### config.mk
export PLATFORM = asap7
export DESIGN_NAME = mem_stage_flat
export DESIGN_NICKNAME = d
export VERILOG_FILES = /design/src/rtl/mem_pkg.sv /design/src/rtl/mem_stage_if.sv /design/src/rtl/load_align.sv /design/src/rtl/mem_stage.sv /design/src/flat_wrapper.sv
export SDC_FILE = /design/constraint.sdc
export NUM_CORES = 1
export LEC_CHECK = 0
export ABC_AREA = 1
export BUFFER_PORTS_ARGS = -buffer_cell BUFx2_ASAP7_75t_R
export CORE_UTILIZATION = 58
export CORNER = TC
export CTS_CLUSTER_SIZE = 14
export DETAILED_ROUTE_END_ITERATION = 7
export HOLD_SLACK_MARGIN = 10.0
export PLACE_DENSITY = 0.88
export SETUP_SLACK_MARGIN = 2.0
export SYNTH_ARGS = -nofsm -noshare
export SYNTH_HDL_FRONTEND = slang
export SYNTH_SLANG_ARGS = --single-unit
### constraint.sdc
# times in ps, capacitances in fF
create_clock -name clk -period 920 [get_ports clk]
set_clock_uncertainty 20 [all_clocks]
set_input_delay 138 -clock clk [delete_from_list [all_inputs] [get_ports clk]]
set_output_delay 138 -clock clk [all_outputs]
set_load 2 [all_outputs]
### src/rtl/mem_pkg.sv
// Shared types and helpers for the memory stage: size encoding, FSM states,
// byte-enable generation, store-lane replication and load lane selection.
package mem_pkg;

   localparam logic [1:0] SZ_BYTE = 2'd0;
   localparam logic [1:0] SZ_HALF = 2'd1;
   localparam logic [1:0] SZ_WORD = 2'd2;

   typedef enum logic [1:0] {IDLE, REQ, RESP} mem_state_t;

   function automatic logic [3:0] byte_en(input logic [1:0] size, input logic [1:0] off);
      case (size)
         SZ_BYTE: byte_en = 4'b0001 << off;
         SZ_HALF: byte_en = 4'b0011 << {off[1], 1'b0};
         default: byte_en = 4'b1111;
      endcase
   endfunction

   function automatic logic [31:0] store_lanes(input logic [1:0] size, input logic [31:0] wdata);
      case (size)
         SZ_BYTE: store_lanes = {4{wdata[7:0]}};
         SZ_HALF: store_lanes = {2{wdata[15:0]}};
         default: store_lanes = wdata;
      endcase
   endfunction

   function automatic logic [7:0] lane_byte(input logic [31:0] data, input logic [1:0] lane);
      lane_byte = data[lane*8 +: 8];
   endfunction

   function automatic logic [15:0] lane_half(input logic [31:0] data, input logic hi);
      lane_half = hi ? data[31:16] : data[15:0];
   endfunction

   function automatic logic misaligned(input logic [1:0] size, input logic [1:0] off);
      case (size)
         SZ_BYTE: misaligned = 1'b0;
         SZ_HALF: misaligned = off[0];
         default: misaligned = (off != 2'b00);
      endcase
   endfunction

endpackage

### src/rtl/mem_stage_if.sv
// Request/grant/response data bus between the memory stage and the memory system.
interface mem_stage_if;
   logic        req;
   logic        we;
   logic [31:0] addr;
   logic [3:0]  be;
   logic [31:0] wdata;
   logic        gnt;
   logic        rvalid;
   logic [31:0] rdata;

   modport master (output req, we, addr, be, wdata, input gnt, rvalid, rdata);
   modport slave  (input req, we, addr, be, wdata, output gnt, rvalid, rdata);
endinterface

### src/rtl/load_align.sv
// Picks the addressed byte/half out of a bus word and sign- or zero-extends it.
module load_align
   import mem_pkg::*;
(
   input  logic [31:0] rdata,
   input  logic [1:0]  addr,
   input  logic [1:0]  size,
   input  logic        uns,
   output logic [31:0] data
);

   logic [7:0]  b;
   logic [15:0] h;

   always_comb begin
      b    = lane_byte(rdata, addr);
      h    = lane_half(rdata, addr[1]);
      data = rdata;
      case (size)
         SZ_BYTE: data = {{24{~uns & b[7]}}, b};
         SZ_HALF: data = {{16{~uns & h[15]}}, h};
         default: data = rdata;
      endcase
   end

endmodule

### src/rtl/mem_stage.sv
// RISC-V memory pipeline stage: passes ALU ops through, runs loads/stores on the
// data bus with a response timeout. Optional macro: MEM_STAGE_MISALIGN_TRAP_EN.
module mem_stage
   import mem_pkg::*;
#(
   parameter int RESP_TIMEOUT = 255
) (
   input  logic        clk,
   input  logic        rst,
   input  logic        in_valid,
   output logic        in_ready,
   input  logic        in_mem_rd,
   input  logic        in_mem_wr,
   input  logic [1:0]  in_size,
   input  logic        in_unsigned,
   input  logic [31:0] in_addr,
   input  logic [31:0] in_wdata,
   input  logic [4:0]  in_rd_addr,
   input  logic [31:0] in_rd_val,
   input  logic        in_wb_en,
   mem_stage_if.master dbus,
   output logic        out_valid,
   output logic [4:0]  out_rd_addr,
   output logic [31:0] out_rd_val,
   output logic        out_wb_en,
`ifdef MEM_STAGE_MISALIGN_TRAP_EN
   output logic        out_misalign,
`endif
   output logic        out_bus_err
);

   localparam int CW = (RESP_TIMEOUT > 1) ? $clog2(RESP_TIMEOUT + 1) : 1;

   mem_state_t    state, nxt;
   logic [CW-1:0] cnt;
   logic          tmo, accept, is_mem, trap, go_mem;

   logic          we_q, uns_q, wb_q;
   logic [31:0]   addr_q, wdata_q, ld_data;
   logic [3:0]    be_q;
   logic [1:0]    off_q, size_q;
   logic [4:0]    rd_q;

   assign accept = in_valid && in_ready;
   assign is_mem = in_mem_rd || in_mem_wr;
`ifdef MEM_STAGE_MISALIGN_TRAP_EN
   assign trap   = is_mem && misaligned(in_size, in_addr[1:0]);
`else
   assign trap   = 1'b0;
`endif
   assign go_mem = accept && is_mem && !trap;
   assign tmo    = (RESP_TIMEOUT != 0) && (state != IDLE) && (cnt == CW'(RESP_TIMEOUT));

   always_ff @(posedge clk or negedge rst) begin
      if (!rst) state <= IDLE;
      else      state <= nxt;
   end

   // Timeout wins over a same-cycle gnt/rvalid: the request is already withdrawn.
   always_comb begin
      nxt      = state;
      in_ready = 1'b0;
      dbus.req = 1'b0;
      case (state)
         IDLE: begin
            in_ready = 1'b1;
            if (go_mem) nxt = REQ;
         end
         REQ: begin
            dbus.req = !tmo;
            if (tmo)           nxt = IDLE;
            else if (dbus.gnt) nxt = we_q ? IDLE : RESP;
         end
         RESP: begin
            if (tmo || dbus.rvalid) nxt = IDLE;
         end
         default: nxt = IDLE;
      endcase
   end

   always_ff @(posedge clk or negedge rst) begin
      if (!rst)                              cnt <= '0;
      else if (state == IDLE || nxt != state) cnt <= '0;
      else                                   cnt <= cnt + CW'(1);
   end

   assign dbus.we    = we_q;
   assign dbus.addr  = addr_q;
   assign dbus.be    = be_q;
   assign dbus.wdata = wdata_q;

   load_align u_align (
      .rdata (dbus.rdata),
      .addr  (off_q),
      .size  (size_q),
      .uns   (uns_q),
      .data  (ld_data)
   );

   always_ff @(posedge clk or negedge rst) begin
      if (!rst) begin
         we_q         <= 1'b0;
         addr_q       <= '0;
         be_q         <= '0;
         wdata_q      <= '0;
         off_q        <= '0;
         size_q       <= '0;
         uns_q        <= 1'b0;
         rd_q         <= '0;
         wb_q         <= 1'b0;
         out_valid    <= 1'b0;
         out_rd_addr  <= '0;
         out_rd_val   <= '0;
         out_wb_en    <= 1'b0;
         out_bus_err  <= 1'b0;
`ifdef MEM_STAGE_MISALIGN_TRAP_EN
         out_misalign <= 1'b0;
`endif
      end else begin
         out_valid    <= 1'b0;
         out_bus_err  <= 1'b0;
`ifdef MEM_STAGE_MISALIGN_TRAP_EN
         out_misalign <= 1'b0;
`endif
         case (state)
            IDLE: begin
               if (go_mem) begin
                  // A load wins when both rd and wr are set.
                  we_q    <= !in_mem_rd;
                  addr_q  <= {in_addr[31:2], 2'b00};
                  be_q    <= byte_en(in_size, in_addr[1:0]);
                  wdata_q <= store_lanes(in_size, in_wdata);
                  off_q   <= in_addr[1:0];
                  size_q  <= in_size;
                  uns_q   <= in_unsigned;
                  rd_q    <= in_rd_addr;
                  wb_q    <= in_mem_rd && in_wb_en && (in_rd_addr != 5'd0);
               end else if (accept) begin
                  out_valid    <= 1'b1;
                  out_rd_addr  <= in_rd_addr;
                  out_rd_val   <= in_rd_val;
                  out_wb_en    <= !is_mem && in_wb_en && (in_rd_addr != 5'd0);
`ifdef MEM_STAGE_MISALIGN_TRAP_EN
                  out_misalign <= trap;
`endif
               end
            end
            REQ: begin
               if (tmo || (dbus.gnt && we_q)) begin
                  out_valid   <= 1'b1;
                  out_rd_addr <= rd_q;
                  out_rd_val  <= '0;
                  out_wb_en   <= 1'b0;
                  out_bus_err <= tmo;
               end
            end
            RESP: begin
               if (tmo) begin
                  out_valid   <= 1'b1;
                  out_rd_addr <= rd_q;
                  out_rd_val  <= '0;
                  out_wb_en   <= 1'b0;
                  out_bus_err <= 1'b1;
               end else if (dbus.rvalid) begin
                  out_valid   <= 1'b1;
                  out_rd_addr <= rd_q;
                  out_rd_val  <= ld_data;
                  out_wb_en   <= wb_q;
               end
            end
            default: ;
         endcase
      end
   end

endmodule

### src/flat_wrapper.sv
// flat-port wrapper written by rule: the top's interface ports become plain ports
module mem_stage_flat import mem_pkg::*;
#(
   parameter int RESP_TIMEOUT = 255
)
  (clk, rst, in_valid, in_ready, in_mem_rd, in_mem_wr, in_size, in_unsigned, in_addr, in_wdata, in_rd_addr, in_rd_val, in_wb_en, out_valid, out_rd_addr, out_rd_val, out_wb_en, out_bus_err, dbus_req, dbus_we, dbus_addr, dbus_be, dbus_wdata, dbus_gnt, dbus_rvalid, dbus_rdata);
  mem_stage_if dbus_i ();
  input  logic clk;
  input  logic rst;
  input  logic in_valid;
  output logic in_ready;
  input  logic in_mem_rd;
  input  logic in_mem_wr;
  input  logic [1:0] in_size;
  input  logic in_unsigned;
  input  logic [31:0] in_addr;
  input  logic [31:0] in_wdata;
  input  logic [4:0] in_rd_addr;
  input  logic [31:0] in_rd_val;
  input  logic in_wb_en;
  output logic out_valid;
  output logic [4:0] out_rd_addr;
  output logic [31:0] out_rd_val;
  output logic out_wb_en;
  output logic out_bus_err;
  output wire logic [$bits(dbus_i.req)-1:0] dbus_req;
  output wire logic [$bits(dbus_i.we)-1:0] dbus_we;
  output wire logic [$bits(dbus_i.addr)-1:0] dbus_addr;
  output wire logic [$bits(dbus_i.be)-1:0] dbus_be;
  output wire logic [$bits(dbus_i.wdata)-1:0] dbus_wdata;
  input wire logic [$bits(dbus_i.gnt)-1:0] dbus_gnt;
  input wire logic [$bits(dbus_i.rvalid)-1:0] dbus_rvalid;
  input wire logic [$bits(dbus_i.rdata)-1:0] dbus_rdata;
  assign dbus_req = dbus_i.req;
  assign dbus_we = dbus_i.we;
  assign dbus_addr = dbus_i.addr;
  assign dbus_be = dbus_i.be;
  assign dbus_wdata = dbus_i.wdata;
  assign dbus_i.gnt = dbus_gnt;
  assign dbus_i.rvalid = dbus_rvalid;
  assign dbus_i.rdata = dbus_rdata;
  mem_stage #(.RESP_TIMEOUT(RESP_TIMEOUT)) u_core (.clk(clk), .rst(rst), .in_valid(in_valid), .in_ready(in_ready), .in_mem_rd(in_mem_rd), .in_mem_wr(in_mem_wr), .in_size(in_size), .in_unsigned(in_unsigned), .in_addr(in_addr), .in_wdata(in_wdata), .in_rd_addr(in_rd_addr), .in_rd_val(in_rd_val), .in_wb_en(in_wb_en), .dbus(dbus_i), .out_valid(out_valid), .out_rd_addr(out_rd_addr), .out_rd_val(out_rd_val), .out_wb_en(out_wb_en), .out_bus_err(out_bus_err));
endmodule
After elaboration in Yosys (flattened, before gate mapping)
Index checks and enable logic that the tools add are counted.

storage, ports and cells
  output and inout port bits = 111
  logic and storage cells = 96
  bits of input ports = 144
  flip-flop bits (word level) = 128

operators by class
  reduce and logical (&&, ||, !) cells = 23
  eq/ne operators = 10
  bitwise logic cells = 3
  muxes and demuxes = 40
  shift operators = 3
  $add $sub $neg = 1

operator list
  kind                                                  count
  two-way mux 32 bit                                    5
  one-hot mux 32 bit (2 select lines)                   2
  one-hot mux 32 bit (3 select lines)                   1
  variable part select 32 x 6 -> 8 bit                  1
  two-way mux 5 bit                                     5
  two-way mux 16 bit                                    1
  one-hot mux 5 bit (3 select lines)                    1
  two-way mux 1 bit                                     14
  two-way mux 2 bit                                     5
  adder 8 x 1 -> 8 bit (second input constant)          1
  equality test 8 bit (second input constant)           1
  logical AND 1 bit                                     8
  two-way mux 8 bit                                     1
  one-hot mux 4 bit (2 select lines)                    1
  equality test 2 x 1 -> 1 bit (second input constant)  3
  zero test 2 bit                                       3
  one-hot mux 1 bit (3 select lines)                    2
  one-hot mux 2 bit (3 select lines)                    1
  AND reduction 5 bit                                   1
  nonzero test 5 bit                                    1
  logical OR 1 bit                                      4
  != test 2 x 1 -> 1 bit (second input constant)        2
  left shift 1 x 2 -> 4 bit (first input constant)      1
  left shift 2 x 2 -> 4 bit (first input constant)      1
  11 further kinds                                      14

Logic depth before layout (Yosys ltp)
  depth after elaboration = 9
  depth in mapped cells = 10
  gate-level depth less buffers = 9

Cells and area by module
Synthesis repeated with hierarchy kept, for this count alone.

unflattened totals
  cells, all modules = 995
  area total of the unflattened synthesis = 125.752 um^2

by module, submodules not included
  module      cells an instance  area each (um^2)  times used  sequential area each (um^2)
  mem_stage   847                111.479           1           48.522
  load_align  148                14.274            1           0.000

Least setup slack after synthesis
Ideal clock, no wire load.

  path kind = input to register
  start point = input port dbus_rdata[15]
  end point = register u_core.out_rd_val[20]
  cell stages on the path = 8
  arrival = 320.0 ps
  setup time = 24.5 ps
  setup slack = 555.4 ps
  path buffers = 1
  required time = 875.5 ps
  path through = AND2x2 > NOR2x1 > INVx1 > NAND3x1 > BUFx2 > NAND3x1 > AOI21x1 > AOI21x1

between the ends
  word-level cells in the longest chain between the ends = 6
  elaborated cells on any way between the ends = 8
  classes of those cells = 1 x shift; 5 x mux; 2 x bitwise

RTL lines
  what                                                                        RTL line                            RTL
  start: declaration                                                          flat_wrapper.sv:33                  input wire logic [$bits(dbus_i.rdata)-1:0] dbus_rdata;
  variable part select 32 x 6 -> 8 bit or two-way mux 16 bit (tied branches)  mem_pkg.sv:28, mem_pkg.sv:32
  bitwise AND 1 bit (on tied branches)                                        load_align.sv:20, load_align.sv:21
  one-hot mux 32 bit (2 select lines) *                                       load_align.sv:19                    case (size)
  two-way mux 32 bit *                                                        mem_stage.sv:164                    end else if (dbus.rvalid) begin
  two-way mux 32 bit *                                                        mem_stage.sv:158                    if (tmo) begin
  one-hot mux 32 bit (3 select lines) *                                       mem_stage.sv:125                    case (state)
  end signal: assignment                                                      mem_stage.sv:141                    out_rd_val <= in_rd_val;
  end signal: assignment                                                      mem_stage.sv:167                    out_rd_val <= ld_data;
  end: declaration                                                            mem_stage.sv:24                     output logic [31:0] out_rd_val,

Mark *: on every way between the ends. The rest lies on a longest branch, timed or not. The select of a mux whose other input is x is not followed.
A chain may end at the register's enable or synchronous reset.

Worst setup path after layout
  start point = register u_core.state[1]
  end point = register u_core.out_rd_val[30]

between the ends
  word-level cells in the longest chain between the ends = 6
  elaborated cells on any way between the ends = 17
  classes of those cells = 6 x eq/ne; 3 x mux; 8 x reduce/logical

RTL lines
  what                                  RTL line                           RTL
  start: declaration                    mem_stage.sv:34                    mem_state_t state, nxt;
  start signal: assignment              mem_stage.sv:56                    else state <= nxt;
  zero test 2 bit                       mem_stage.sv:64, mem_stage.sv:125
  two-way mux 1 bit                     mem_stage.sv:64                    case (state)
  logical AND 1 bit                     mem_stage.sv:44                    assign accept = in_valid && in_ready;
  logical AND 1 bit                     mem_stage.sv:51                    assign go_mem = accept && is_mem && !trap;
  != test 2 bit (no source line)        --
  AND reduction 5 bit (no source line)  --

Parallel ways exist; a longest one is shown, timed or not.

==> flow_metrics.env <==
export IMPL_outcome="completed"
export IMPL_switching_power_uw=448
export IMPL_row_count=51
export IMPL_syn_avg_cell_area_um2=0.131
export IMPL_yosysTopAreaCell="DFFASRHQNx1"
export IMPL_fp_dieH_um=15.9
export IMPL_critPathLaunchType="register"
export IMPL_p_leak_nw=89.8
export IMPL_n_antenna_cell=0
export IMPL_die_x_um=15.9
export IMPL_path_max_fanout=26
export IMPL_grt_max_degree=107
export IMPL_cts_root_buf="BUFx4"
export IMPL_internal_power_uw=565
export IMPL_critPathKind="reg2reg"
export IMPL_p_clk_share_pct=16.4
export IMPL_crit_arrival_ps=540
export IMPL_swShare_pct=44.2
export IMPL_gp_congestion=0.623
export IMPL_drv_slew=0
export IMPL_cts_sinks=128
export IMPL_cp_data_required_time_ps=961
export IMPL_rsz0062_at_grt="no"
export IMPL_critPathCapture="u_core.out_rd_val[30]$_DFFE_PN0P_"
export IMPL_overflow=0
export IMPL_power_mw=1.01
export IMPL_synthTopCellsByArea="DFFASRHQNx1 (43%), AOI21x1 (8.4%), NOR2x1 (7.5%)"
export IMPL_hold_buffers=0
export IMPL_cts_tree="done"
export IMPL_drive_gt1_share_pct=27.4
export IMPL_coreArea_um2=190
export IMPL_fin_setup_tns_ps=0
export IMPL_post_drt_wl_per_cell_um=1.93
export IMPL_final_hold_viol_count=0
export IMPL_drt_iter0_drc=178
export IMPL_yosys_register_bits=128
export IMPL_mostFrequentLayoutCells="BUFx2 (251), INVx1 (159), DFFASRHQNx1 (128), TIEHIx1 (128), NOR2x1 (96)"
export IMPL_ys_seq_area_share_pct=43.5
export IMPL_finalCritPeriodShare_pct=54.2
export IMPL_io_buffers=252
export IMPL_ioPinCount=255
export IMPL_r2r_cells=7
export IMPL_areaGrowthSynthToFinish_pct=26.2
export IMPL_relSlewSlack_pct=15.7
export IMPL_cts_resized=0
export IMPL_path_clk_slew_ps=17
export IMPL_cap_violations=0
export IMPL_max_clock_freq_mhz=2010
export IMPL_min_period_ps=498
export IMPL_grt_use_total_pct=12.4
export IMPL_final_util_pct=73.9
export IMPL_final_common_cell="BUFx2"
export IMPL_reg2reg_from="u_core.state[1]$_DFF_PN0_"
export IMPL_worstSkewPairLatency_ps=84
export IMPL_grt_pass1_vias=8066
export IMPL_drt_pass1_iterations=5
export IMPL_placed_area_um2=135
export IMPL_worst_slew_pin_slew_ps=270
export IMPL_synth_cell_types=32
export IMPL_ant_nets=0
export IMPL_hpwl_um=1970
export IMPL_start_util_pct=58.6
export IMPL_max_vdd_ir_drop_uv=2200
export IMPL_htree_num_levels=4
export IMPL_power_frac_comb_pct=52.4
export IMPL_syn_area_um2=112
export IMPL_routed_wl_um=2550
export IMPL_r2r_slack_ps=422
export IMPL_synthCells=854
export IMPL_powerDensity_mw_per_mm2=7200
export IMPL_yosysWarnings=1
export IMPL_worstSetupEndpointType="register"
export IMPL_crit_start="u_core.state[1]$_DFF_PN0_"
export IMPL_drcViolationCount=0
export IMPL_nets=1352
export IMPL_cts_setup_buffers=0
export IMPL_synth_top_cell_area_share_pct=43.5
export IMPL_rr_endpoint="u_core.out_rd_val[30]$_DFFE_PN0P_"
export IMPL_final_area_um2=141
export IMPL_vias=8596
export IMPL_setup_violations=0
export IMPL_clockBufferDepth=2
export IMPL_die_area_um2=252
export IMPL_seq_power_share_pct=31.1
export IMPL_grt_pass1_wl_um=3950
export IMPL_cts_made_buffers=17
export IMPL_viasPerCell=6.50
export IMPL_hp_class="reg2reg"
final cells by class:
type	count	area [um^2]
fillers	973	49.6
inverters	165	7.35
clock buffers	17	3.37
flip-flops and latches	128	48.5
well taps	102	2.97
repair buffers	258	19.1
multi-input cells	508	51.8
tie cells	130	5.69
clock inverters	15	1.98
registers in the layout, indices dropped and copies added (netlist names), 2 cells and up:
name,count
u_core.off_q,2
u_core.out_rd_val,32
u_core.dbus.wdata,32
u_core.rd_q,5
u_core.dbus.be,4
u_core.cnt,8
u_core.state,2
u_core.out_rd_addr,5
u_core.size_q,2
u_core.dbus.addr,30
power by group through the flow:
stage	Combinational [mW]	Sequential (mW)	Clock (mW)
after floorplan	0.422	0.304	0
after global placement	0.521	0.317	0
after detailed placement	0.531	0.319	0
after CTS	0.533	0.316	0.167
after global routing	0.558	0.320	0.172
final	0.531	0.316	0.167
metal layers:
metal	vias to the layer above	wire, um	GRT usage [%]
M4	124	445	7.75
M6	0	0	0
M2	4532	783	25.8
M1	3300	-	-
M5	0	115	3.50
M7	-	0	0
M3	640	1200	24.2
worst max-delay path: stages, from the launching register on:
cell and delay [ps]:
DFFASRHQNx1 60, INVx1 20, NAND2x1 60, AOI21x1 45
NAND2x2 63, NAND2x2 96, INVx3 73, AOI21x1 22
worst min path at each step:
stage / endpoint / cells after the start / from
2_1_floorplan: u_core.cnt[2]$_DFF_PN0_ / 1 / u_core.cnt[2]$_DFF_PN0_
6_report: u_core.cnt[2]$_DFF_PN0_ / 1 / u_core.cnt[2]$_DFF_PN0_
3_3_place_gp: u_core.cnt[2]$_DFF_PN0_ / 1 / u_core.cnt[2]$_DFF_PN0_
5_1_grt: u_core.cnt[2]$_DFF_PN0_ / 1 / u_core.cnt[2]$_DFF_PN0_
4_1_cts: u_core.cnt[2]$_DFF_PN0_ / 1 / u_core.cnt[2]$_DFF_PN0_
3_5_place_dp: u_core.cnt[2]$_DFF_PN0_ / 1 / u_core.cnt[2]$_DFF_PN0_
kinds of logic (layout without fill, tap and decap cells):
family                    Yosys count  count (layout)  share of synthesized area (%)
xor gates and xnor gates            1               1                          0.144
AOI/OAI and AO/OA                 254             254                           25.0
DFF                               128             128                           43.5
buffers and inverters             216             455                           10.0
other                               2             130                         0.0784
and+or+nand+nor                   253             253                           21.3
through the flow:
step	std cells	hold slack [ps]	setup WS, ps
final	1323	37.4	422
after global routing	1323	38.2	396
after CTS	1323	37.7	424
after detailed placement	1291	38.2	425
after global placement	1289	37.3	331
after floorplan	982	36.0	555
cells in the mapped netlist, drive strengths merged:
cell	count
AND2	14
AND3	40
AND4	1
AO21	84
AO221	10
AO32	2
AOI21	80
AOI22	17
BUF	51
DFFASRHQN	128
INV	165
NAND2	80
NAND3	19
NOR2	97
OA21	10
OA211	7
OA22	1
OAI21	43
OR2	1
OR5	1
TIEHI	1
TIELO	1
XOR2	1
Note: power is estimated with default switching activity, not from simulation.
